<file path="src/rtl/pipeline_reg_if_id_skid.sv">
// IF/ID pipeline register with a one-entry skid buffer.
// Falling-edge state; in_ready is registered and never sees out_ready combinationally.
module pipeline_reg_if_id_skid #(
  parameter int             N           = 32,
  parameter logic [N-1:0]   VALOR_RESET = '0,
  parameter logic [N-1:0]   NOP         = 32'h00000013
) (
  input  logic         clk,
  input  logic         reset,
  input  logic         flush,
  input  logic         in_valid,
  output logic         in_ready,
  input  logic [N-1:0] PCInput,
  input  logic [N-1:0] PCPlus4Input,
  input  logic [N-1:0] InstructionInput,
  output logic         out_valid,
  input  logic         out_ready,
  output logic [N-1:0] PCOutput,
  output logic [N-1:0] PCPlus4Output,
  output logic [N-1:0] InstructionOutput
);

  logic         r_main_valid;
  logic [N-1:0] r_main_pc;
  logic [N-1:0] r_main_pc4;
  logic [N-1:0] r_main_ins;
  logic         r_skid_valid;
  logic [N-1:0] r_skid_pc;
  logic [N-1:0] r_skid_pc4;
  logic [N-1:0] r_skid_ins;
  logic         r_in_ready;

  logic         w_main_valid;
  logic [N-1:0] w_main_pc;
  logic [N-1:0] w_main_pc4;
  logic [N-1:0] w_main_ins;
  logic         w_skid_valid;
  logic [N-1:0] w_skid_pc;
  logic [N-1:0] w_skid_pc4;
  logic [N-1:0] w_skid_ins;

  logic w_accept;
  logic w_consume;
  logic w_main_free;

  assign w_accept    = in_valid & r_in_ready;
  assign w_consume   = r_main_valid & out_ready;
  assign w_main_free = ~r_main_valid | w_consume;

  always_comb begin
    w_main_valid = r_main_valid;
    w_main_pc    = r_main_pc;
    w_main_pc4   = r_main_pc4;
    w_main_ins   = r_main_ins;
    w_skid_valid = r_skid_valid;
    w_skid_pc    = r_skid_pc;
    w_skid_pc4   = r_skid_pc4;
    w_skid_ins   = r_skid_ins;
    if (flush) begin
      // Skid data is left as-is; its valid bit is what matters.
      w_main_valid = 1'b0;
      w_main_pc    = VALOR_RESET;
      w_main_pc4   = VALOR_RESET;
      w_main_ins   = NOP;
      w_skid_valid = 1'b0;
    end else if (w_main_free) begin
      if (r_skid_valid) begin
        w_main_valid = 1'b1;
        w_main_pc    = r_skid_pc;
        w_main_pc4   = r_skid_pc4;
        w_main_ins   = r_skid_ins;
        w_skid_valid = w_accept;
        if (w_accept) begin
          w_skid_pc  = PCInput;
          w_skid_pc4 = PCPlus4Input;
          w_skid_ins = InstructionInput;
        end
      end else if (w_accept) begin
        w_main_valid = 1'b1;
        w_main_pc    = PCInput;
        w_main_pc4   = PCPlus4Input;
        w_main_ins   = InstructionInput;
      end else begin
        w_main_valid = 1'b0;
        w_main_pc    = VALOR_RESET;
        w_main_pc4   = VALOR_RESET;
        w_main_ins   = NOP;
      end
    end else if (w_accept) begin
      w_skid_valid = 1'b1;
      w_skid_pc    = PCInput;
      w_skid_pc4   = PCPlus4Input;
      w_skid_ins   = InstructionInput;
    end
  end

  always_ff @(negedge clk) begin
    if (!reset) begin
      r_main_valid <= 1'b0;
      r_main_pc    <= VALOR_RESET;
      r_main_pc4   <= VALOR_RESET;
      r_main_ins   <= NOP;
      r_skid_valid <= 1'b0;
      r_skid_pc    <= VALOR_RESET;
      r_skid_pc4   <= VALOR_RESET;
      r_skid_ins   <= NOP;
      r_in_ready   <= 1'b1;
    end else begin
      r_main_valid <= w_main_valid;
      r_main_pc    <= w_main_pc;
      r_main_pc4   <= w_main_pc4;
      r_main_ins   <= w_main_ins;
      r_skid_valid <= w_skid_valid;
      r_skid_pc    <= w_skid_pc;
      r_skid_pc4   <= w_skid_pc4;
      r_skid_ins   <= w_skid_ins;
      r_in_ready   <= ~w_skid_valid;
    end
  end

  assign in_ready          = r_in_ready;
  assign out_valid         = r_main_valid;
  assign PCOutput          = r_main_pc;
  assign PCPlus4Output     = r_main_pc4;
  assign InstructionOutput = r_main_ins;

endmodule

</file>
<file path="config.mk">
export PLATFORM = asap7
export DESIGN_NAME = pipeline_reg_if_id_skid
export DESIGN_NICKNAME = d
export VERILOG_FILES = /design/src/rtl/pipeline_reg_if_id_skid.sv
export SDC_FILE = /design/constraint.sdc
export NUM_CORES = 1
export LEC_CHECK = 0
export BUFFER_PORTS_ARGS = -buffer_cell BUFx2_ASAP7_75t_R
export CORE_ASPECT_RATIO = 2
export CORE_UTILIZATION = 40
export CORNER = TC
export DETAILED_ROUTE_END_ITERATION = 10
export GPL_ROUTABILITY_DRIVEN = 0
export GPL_TIMING_DRIVEN = 0
export SLEW_MARGIN = 20
export SYNTH_ARGS = -nofsm -noshare
export SYNTH_HDL_FRONTEND = slang
export SYNTH_SLANG_ARGS = --single-unit
</file>
<file path="constraint.sdc">
# times in ps, capacitances in fF
create_clock -name clk -period 660 [get_ports clk]
set_clock_uncertainty 15 [all_clocks]
set_input_delay 33 -clock clk [delete_from_list [all_inputs] [get_ports clk]]
set_output_delay 33 -clock clk [all_outputs]
set_load 5 [all_outputs]
</file>
# --- Yosys cells after proc, flatten, opt, wreduce, memory -nomap -nowiden ---
# Index checks and enable logic that the tools add are counted.
# Widths: inputs -> output; s select.
totals:
  ff_bits: 195
  in_bits: 101
  out_inout_bits: 98
classes:
  n_eq_ne: 1
  n_mux: 21
  bitwise: 7
  n_reduce_logical: 2
ops:
  columns: ["op", "count"]
  rows:
  - ["$mux 32", 15]
  - ["$mux 1", 6]
  - ["$not 1->1", 4]
  - ["$and 1x1->1", 2]
  - ["$ne 2x2->1 const B", 1]
  - ["$reduce_and 2->1", 1]
  - ["$reduce_or 2->1", 1]
  - ["$or 1x1->1", 1]

# --- Logic depth before layout (Yosys ltp) ---
# Gate-level depths: netlist of the first run.
logic_depth:
  depth_word: 5
  mapped_depth: 6
  depth_no_buf: 4

==> impl_metrics.toml, run 1 <==
[status]
status = "complete, no violations"

[route]
wl_m3_mm = 1.514
routed_wl_mm = 3.023
drc_errors = 0
wire_per_inst_um = 2.353
drt_iter0_markers = 301
route.m4.wl_um = 247
drt-pass1-iter-count = 4
wl_m2_mm = 1.168
via_count = 8944
vias_per_cell = 6.960
antenna_left = 0

[cells_and_area]
n_antenna_cell = 0
layout.nets = 1194
area_growth_pct = 22.76
drive_above_1_share = 0.4615
fin_util = 0.4973

[grt]
grt_overflow = 0
grt_pass1_wl_mm = 4.585
grt_use_total = 0.09666
grt_max_degree = 17
grt_pass1_vias = 8334

[sta]
rsz0062_at_grt = "false"
worst_pin_slew_ps = 82.59
fin_hold_ws_ps = 61.47
slew_violations = 0
hold_viol = 0
fin_tns_setup_ps = 0
setup_violations = 0
relSlewSlack = 0.7419

[place]
hpwl_mm = 2.240
io_buffer_count = 198

[synth]
post-synth-top-area-fraction = 0.4733
synth.distinct_cells = 20
synth_compound_area_frac = 0.3059
yosys_warnings = 1
syn_area_per_cell_um2 = 0.1371
synth_area_um2 = 120.1
yosysMostFrequentCell = "INVx1"
synthAdderAreaFrac = 0
seq_area_frac_synth = 0.4733
yosys.area_share.xor_xnor = 0
synth_cells = 876
synth_top_cell_by_area = "DFFLQNx1"
synthTopCellsByArea = "DFFLQNx1, OA211x2, AO221x1, INVx1, NAND2x1"
synthArstFlopShare = 0
synthesis.nets = 977
ys_top_cells_by_count = "INVx1, DFFLQNx1, OA211x2"
yosys.area_share.simple = 0.08119
synth_ff_type = "DFFLQNx1"
synth_seq_cells = 195
synth_comb_area_leader = "compound AO/OA/AOI/OAI gates"

[setup_path]
cp-start-kind = "flip-flop"
worst-path-max-fanout = 4
worstPathArrival_ps = 527
rr_worst_depth = 5
end_kind = "primary output"
rrSetupSlack_ps = 356
worstSetupPathType = "flip-flop to primary output"
worstPathRequired_ps = 612
timing.rr.start = "out_valid$_SDFFE_NP0P_"
timing.rr.end = "PCOutput[6]$_SDFFE_NP0P_"

[clock_tree]
cts_tree = "done"
cts_root_buf = "BUFx8"
cts_buffers = 17
cts_setup_buffers = 0
numClockSinks = 195
cts_resized = 0
cts_hold_buffers = 0
clk_pin_slew_ps = 13
htreeDepth = 4
insertion_delay_ps = 82
cts_buffer_depth = 2

[floorplan]
pin_count = 199
num_rows = 90
initial_utilization = 0.4051
chipHeight_um = 26.51
dieArea_um2 = 377.8
coreArea_um2 = 296.6
die_w_um = 14.25

[power]
ir_drop_mv = 2.089
power.leakage_nw = 143.6
power_density_nw_per_um2 = 5576

[hold_path]
hold_end = "PCPlus4Output[28]$_SDFFE_NP0P_"
hp-class = "flip-flop to flip-flop"
whs_path_depth = 2
hold_path_startpoint = "PCPlus4Output[28]$_SDFFE_NP0P_"

[flow_run]
max_cap_violations = 0
per-stage QoR:
stage | power [mW] | instance area (um2) | setup slack (ps) | instances
after floorplan | 0.4268 | 120.1 | 110.5 | 876
after global placement | 0.4543 | 139.8 | 49.89 | 1254
after detailed placement | 0.4544 | 139.8 | 51.67 | 1254
after CTS | 0.8270 | 147.5 | 82.25 | 1285
after global routing | 0.8414 | 147.5 | 77.62 | 1285
final | 0.8224 | 147.5 | 85.05 | 1285
layer usage:
layer / part of all wire / vias to the layer above / track usage
M1: - / 3468 / -
M4: 0.082 / 94 / 0.03527
M5: 0.031 / 0 / 0.02836
M6: 0 / 0 / 0
M2: 0.39 / 4851 / 0.2049
M3: 0.50 / 531 / 0.2016
M7: 0 / - / 0
critical path, cell delays in order (launching register included):
cell and delay, ps:
DFFLQNx1 70, INVx1 16, BUFx2 29
flip-flops by register name (all words and copies together), names as in the netlist:
signal / cells
InstructionOutput: 32
PCPlus4Output: 32
r_skid_pc4: 32
out_valid: 1
r_skid_ins: 32
r_skid_valid: 1
in_ready: 1
PCOutput: 32
r_skid_pc: 32
worst max-delay path by stage:
stage                      startpoint                           to
2_1_floorplan               out_ready  r_skid_ins[24]$_SDFFE_NN0P_
3_3_place_gp                out_ready     PCOutput[6]$_SDFFE_NP0P_
3_5_place_dp                out_ready     PCOutput[6]$_SDFFE_NP0P_
4_1_cts        out_valid$_SDFFE_NP0P_                    out_valid
5_1_grt        out_valid$_SDFFE_NP0P_                    out_valid
6_report       out_valid$_SDFFE_NP0P_                    out_valid
kinds of logic after synthesis:
logic type | after synthesis
AND/OR/NAND/NOR | 111
buffers and inverters | 278
AO/OA/AOI/OAI | 292
flip-flops | 195
area by class of cell:
cell class                      count  area, um2
Inverter                          197      8.631
Fill cell                        1569      149.1
Clock buffer                       28      7.363
Timing Repair Buffer              198      14.43
Clock inverter                      3     0.2916
Buffer                             81      8.136
Sequential cell                   195      56.86
Tap cell                          180      5.249
Multi-Input combinational cell    403      46.51
where the power goes:
group	internal (mW)	total (mW)	switching (mW)
clock network	0.235	0.378	0.143
registers	0.360	0.364	0.00374
logic	0.0376	0.0806	0.0428
cell usage in the layout, fill, tap and decap left out:
cell / count
BUFx2: 257
INVx1: 196
DFFLQNx1: 195
OA211x2: 186
NAND2x1: 97
AO221x1: 96
BUFx16f: 16
BUFx3: 13
BUFx12f: 10
NOR2x1: 5
OA21x2: 5
AND2x2: 4
OAI21x1: 3
BUFx4f: 3
BUFx10: 3
OR2x2: 2
BUFx6f: 2
BUFx24: 2
INVx2: 1
AND3x2: 1
OR4x2: 1
AO21x1: 1
AND3x1: 1
AOI21x1: 1
BUFx8: 1
INVx6: 1
INVx3: 1
INVx5: 1
(Power assumes the default switching activity.)
==> run 2: changes to the inputs <==
--- a/config.mk
+++ b/config.mk
@@ -6,12 +6,15 @@
 export NUM_CORES = 1
 export LEC_CHECK = 0
 export BUFFER_PORTS_ARGS = -buffer_cell BUFx2_ASAP7_75t_R
+export CELL_PAD_IN_SITES_DETAIL_PLACEMENT = 0
+export CELL_PAD_IN_SITES_GLOBAL_PLACEMENT = 2
 export CORE_ASPECT_RATIO = 2
-export CORE_UTILIZATION = 40
+export CORE_UTILIZATION = 39
 export CORNER = TC
 export DETAILED_ROUTE_END_ITERATION = 10
 export GPL_ROUTABILITY_DRIVEN = 0
 export GPL_TIMING_DRIVEN = 0
+export PLACE_DENSITY_LB_ADDON = 0.1
 export SLEW_MARGIN = 20
 export SYNTH_ARGS = -nofsm -noshare
 export SYNTH_HDL_FRONTEND = slang
==> impl_metrics.toml, run 2 (synthesized netlist as in run 1, its figures left out) <==
[sta]
fin_tns_setup_ps = 0
setup_violations = 0
hold_viol = 0
worst_pin_slew_ps = 76.79
relSlewSlack = 0.7600
slew_violations = 0
rsz0062_at_grt = "false"
fin_ws_ps = 81.32

[power]
ir_drop_mv = 2.266
power_density_nw_per_um2 = 5454
power.leakage_nw = 142.9

[setup_path]
timing.rr.end = "PCPlus4Output[22]$_SDFFE_NP0P_"
crit_cells = 2
worstSetupPathType = "flip-flop to primary output"
worstPathRequired_ps = 612
cp-start-kind = "flip-flop"
timing.critical_path.buf_inv = 2
critical_path.top_delay_family = "flip-flops"
startpoint = "out_valid$_SDFFE_NP0P_"
worstPathArrival_ps = 531
crit_slowest_cell = "DFFLQNx1"
cp-endpoint = "out_valid"
worst-path-max-fanout = 4
rr_worst_depth = 5
worstPathCellList = "INVx1 -> BUFx2"
timing.rr.start = "out_valid$_SDFFE_NP0P_"
rrSetupSlack_ps = 360
cpPeakStageDelay_ps = 69
end_kind = "primary output"

[floorplan]
pin_count = 199
num_rows = 91
initial_utilization = 0.3954
die_w_um = 14.41
chipHeight_um = 26.82
coreArea_um2 = 303.8
dieArea_um2 = 386.5

[cells_and_area]
layout.nets = 1194
fillers = 1705
final_common_cell = "BUFx2"
n_antenna_cell = 0
drive_above_1_share = 0.4620
layout.cells.most_common_list = "BUFx2, INVx1, DFFLQNx1, OA211x2, NAND2x1"
area_growth_pct = 22.82

[place]
io_buffer_count = 198
hpwl_mm = 2.289
place_ws_ps = 56.87

[clock_tree]
numClockSinks = 195
cts_resized = 0
cts_buffers = 17
cts_root_buf = "BUFx8"
cts_hold_buffers = 0
cts_buffer_depth = 2
clk_pin_slew_ps = 14
cts_tree = "done"
cts_setup_buffers = 0
htreeDepth = 4
insertion_delay_ps = 83

[grt]
grt_pass1_vias = 8280
grt_max_degree = 17
grt_use_total = 0.09475
grt_pass1_wl_mm = 4.571
grt_overflow = 0

[status]
status = "complete, no violations"

[route]
drt-pass1-iter-count = 4
routed_wl_mm = 3.059
drt_iter0_markers = 288
vias_per_cell = 6.835
via_count = 8804
wire_per_inst_um = 2.375
drc_errors = 0
antenna_left = 0

[hold_path]
whs_path_depth = 2
hp-class = "flip-flop to flip-flop"

[flow_run]
max_cap_violations = 0
[run 2: changes by cell type in the layout (fill, tap and decap cells not counted)]
cell / delta
CKINVDCx5p33: +2
BUFx10: -1
BUFx24: -1
INVx6: -1
BUFx2: -1
INVx3: +3
INVx5: +1
BUFx4f: -1
[run 2: area by class of cell]
cell class	instances	area (um2)	share of cell area
Clock buffer	24	6.532	0.04427
Sequential cell	195	56.86	0.3854
Clock inverter	8	1.137	0.007707
Inverter	197	8.631	0.05850
Tap cell	182	5.307	0.03597
Multi-Input combinational cell	403	46.51	0.3152
Timing Repair Buffer	198	14.43	0.09783
Buffer	81	8.136	0.05514
[run 2: worst reg2reg max path: stages, from the launching register on]
cell	delay, ps
DFFLQNx1	64
NOR2x1	44
BUFx2	48
BUFx2	39
AO221x1	37
OA211x2	37
[run 2: metrics by stage]
stage,hold WS (ps),area (um2),power [mW],instances,util
finish,61.27,147.6,0.8048,1288,0.4856
global placement,60.41,139.9,0.4546,1256,0.4604
detailed placement,61.34,139.9,0.4547,1256,0.4604
CTS,61.82,147.6,0.8105,1288,0.4856
global route,62.74,147.6,0.8241,1288,0.4856
floorplan,58.97,120.1,0.4268,876,-
[run 2: per-layer routing]
layer | up-vias | track usage | routed length [um]
M7 | - | 0 | 0
M6 | 0 | 0 | 0
M5 | 0 | 0.02816 | 92
M3 | 475 | 0.1955 | 1517
M4 | 87 | 0.03608 | 246
M1 | 3469 | - | -
M2 | 4773 | 0.2017 | 1203
[run 2: worst min-delay path by stage]
stage                     slack (ps)                                 to                         startpoint
after global placement            60  InstructionOutput[1]$_SDFFE_NP1P_  InstructionOutput[1]$_SDFFE_NP1P_
after global routing              63          PCOutput[22]$_SDFFE_NP0P_          PCOutput[22]$_SDFFE_NP0P_
after detailed placement          61  InstructionOutput[1]$_SDFFE_NP1P_  InstructionOutput[1]$_SDFFE_NP1P_
final                             61          PCOutput[16]$_SDFFE_NP0P_          PCOutput[16]$_SDFFE_NP0P_
after floorplan                   59  InstructionOutput[0]$_SDFFE_NP1P_  InstructionOutput[0]$_SDFFE_NP1P_
after CTS                         62          PCOutput[22]$_SDFFE_NP0P_          PCOutput[22]$_SDFFE_NP0P_
[run 2: where the power goes]
group          internal [mW]  switching (mW)
Combinational         0.0376          0.0428
Sequential             0.360         0.00372
Clock                  0.213           0.147
Total                  0.611           0.194
==> run 3: changes to the inputs <==
--- a/config.mk
+++ b/config.mk
@@ -14,7 +14,8 @@
 export DETAILED_ROUTE_END_ITERATION = 10
 export GPL_ROUTABILITY_DRIVEN = 0
 export GPL_TIMING_DRIVEN = 0
-export PLACE_DENSITY_LB_ADDON = 0.1
+export MAX_ROUTING_LAYER = M5
+export PLACE_DENSITY = 0.93
 export SLEW_MARGIN = 20
 export SYNTH_ARGS = -nofsm -noshare
 export SYNTH_HDL_FRONTEND = slang
==> impl_metrics.toml, run 3 (synthesized netlist as in run 1, its figures left out) <==
[grt]
grt_pass1_vias = 8572
grt_pass1_wl_mm = 4.601
grt_max_degree = 17
grt_use_total = 0.1234
grt_overflow = 0

[clock_tree]
cts_root_buf = "BUFx8"
htreeDepth = 4
cts_buffers = 17
numClockSinks = 195
cts_setup_buffers = 0
clk_pin_slew_ps = 13
cts_hold_buffers = 0
cts_tree = "done"
cts_buffer_depth = 2
insertion_delay_ps = 82
cts_resized = 0

[flow_run]
max_cap_violations = 0

[power]
power.leakage_nw = 143.9
ir_drop_mv = 2.753
power_density_nw_per_um2 = 5595

[route]
routed_wl_mm = 3.016
vias_per_cell = 6.967
drt_iter0_markers = 342
drt-pass1-iter-count = 5
drc_errors = 0
wire_per_inst_um = 2.342
antenna_left = 0
via_count = 8973

[floorplan]
initial_utilization = 0.3954
pin_count = 199
chipHeight_um = 26.82
dieArea_um2 = 386.5
die_w_um = 14.41
coreArea_um2 = 303.8
num_rows = 91

[hold_path]
hp-class = "flip-flop to flip-flop"

[sta]
relSlewSlack = 0.7461
fin_ws_ps = 89.21
setup_violations = 0
worst_pin_slew_ps = 81.25
slew_violations = 0
hold_viol = 0
rsz0062_at_grt = "false"
fin_tns_setup_ps = 0

[setup_path]
end_kind = "primary output"
worstPathRequired_ps = 612
rrSetupSlack_ps = 355
cp-start-kind = "flip-flop"
worstSetupPathType = "flip-flop to primary output"
worst-path-max-fanout = 4
worstPathArrival_ps = 523

[place]
io_buffer_count = 198
hpwl_mm = 2.263
place_ws_ps = 45.41

[cells_and_area]
fillers = 1598
layout.cells.most_common_list = "BUFx2, INVx1, DFFLQNx1, OA211x2, NAND2x1"
drive_above_1_share = 0.4620
regArea_um2 = 56.86
final_common_cell = "BUFx2"
multi_input_area_um2 = 46.51
layout.nets = 1194
n_antenna_cell = 0
area_growth_pct = 23.11

[status]
status = "complete, no violations"
run 3: cell count changes in the layout (fill, tap and decap cells not counted):
cell / previous run / this run
BUFx4f: 2 / 0
INVx5: 2 / 0
CKINVDCx5p33: 2 / 1
INVx6: 0 / 2
BUFx10: 2 / 7
INVx3: 4 / 3
BUFx2: 256 / 255
run 3: through the flow:
step | cells | total power [mW] | hold slack (ps) | instance area, um2 | utilization
6_report | 1288 | 0.8275 | 61.43 | 147.9 | 0.4868
5_1_grt | 1288 | 0.8445 | 63.48 | 147.9 | 0.4868
4_1_cts | 1288 | 0.8320 | 61.74 | 147.9 | 0.4868
3_5_place_dp | 1256 | 0.4544 | 60.86 | 139.9 | 0.4604
3_3_place_gp | 1256 | 0.4542 | 60.79 | 139.9 | 0.4604
2_1_floorplan | 876 | 0.4268 | 58.97 | 120.1 | -
run 3: layer usage:
| layer | track usage | wire length (um) | vias to the layer above |
|---|---|---|---|
| M3 | 0.1976 | 1507 | 517 |
| M7 | - | 0 | - |
| M2 | 0.1969 | 1126 | 4893 |
| M6 | - | 0 | 0 |
| M4 | 0.03312 | 263 | 94 |
| M5 | 0.03373 | 119 | 0 |
| M1 | - | - | 3469 |
run 3: path summary, 6_finish.rpt:
kind	startpoint	end	cells after the start
max reg2reg	out_valid$_SDFFE_NP0P_	PCOutput[5]$_SDFFE_NP0P_	5
min	PCPlus4Output[21]$_SDFFE_NP0P_	PCPlus4Output[21]$_SDFFE_NP0P_	2
max	out_valid$_SDFFE_NP0P_	out_valid	2
min reg2reg	PCPlus4Output[21]$_SDFFE_NP0P_	PCPlus4Output[21]$_SDFFE_NP0P_	2
run 3: cell type report:
cell class	instances	area share
clock inverters	6	0.005225
plain buffers	81	0.05501
flip-flops and latches	195	0.3845
well taps	182	0.03588
repair buffers	198	0.09759
clock buffers	26	0.04899
multi-input cells	403	0.3145
inverters	197	0.05836
run 3: worst max-delay path, stage by stage, from the launching register on:
cell	delay (ps)
DFFLQNx1	68
INVx1	15
BUFx2	29
run 3: report_power, final:
| part | internal, mW | switching, mW |
|---|---|---|
| Combinational | 0.0376 | 0.0427 |
| Clock | 0.237 | 0.147 |
| Sequential | 0.360 | 0.00375 |
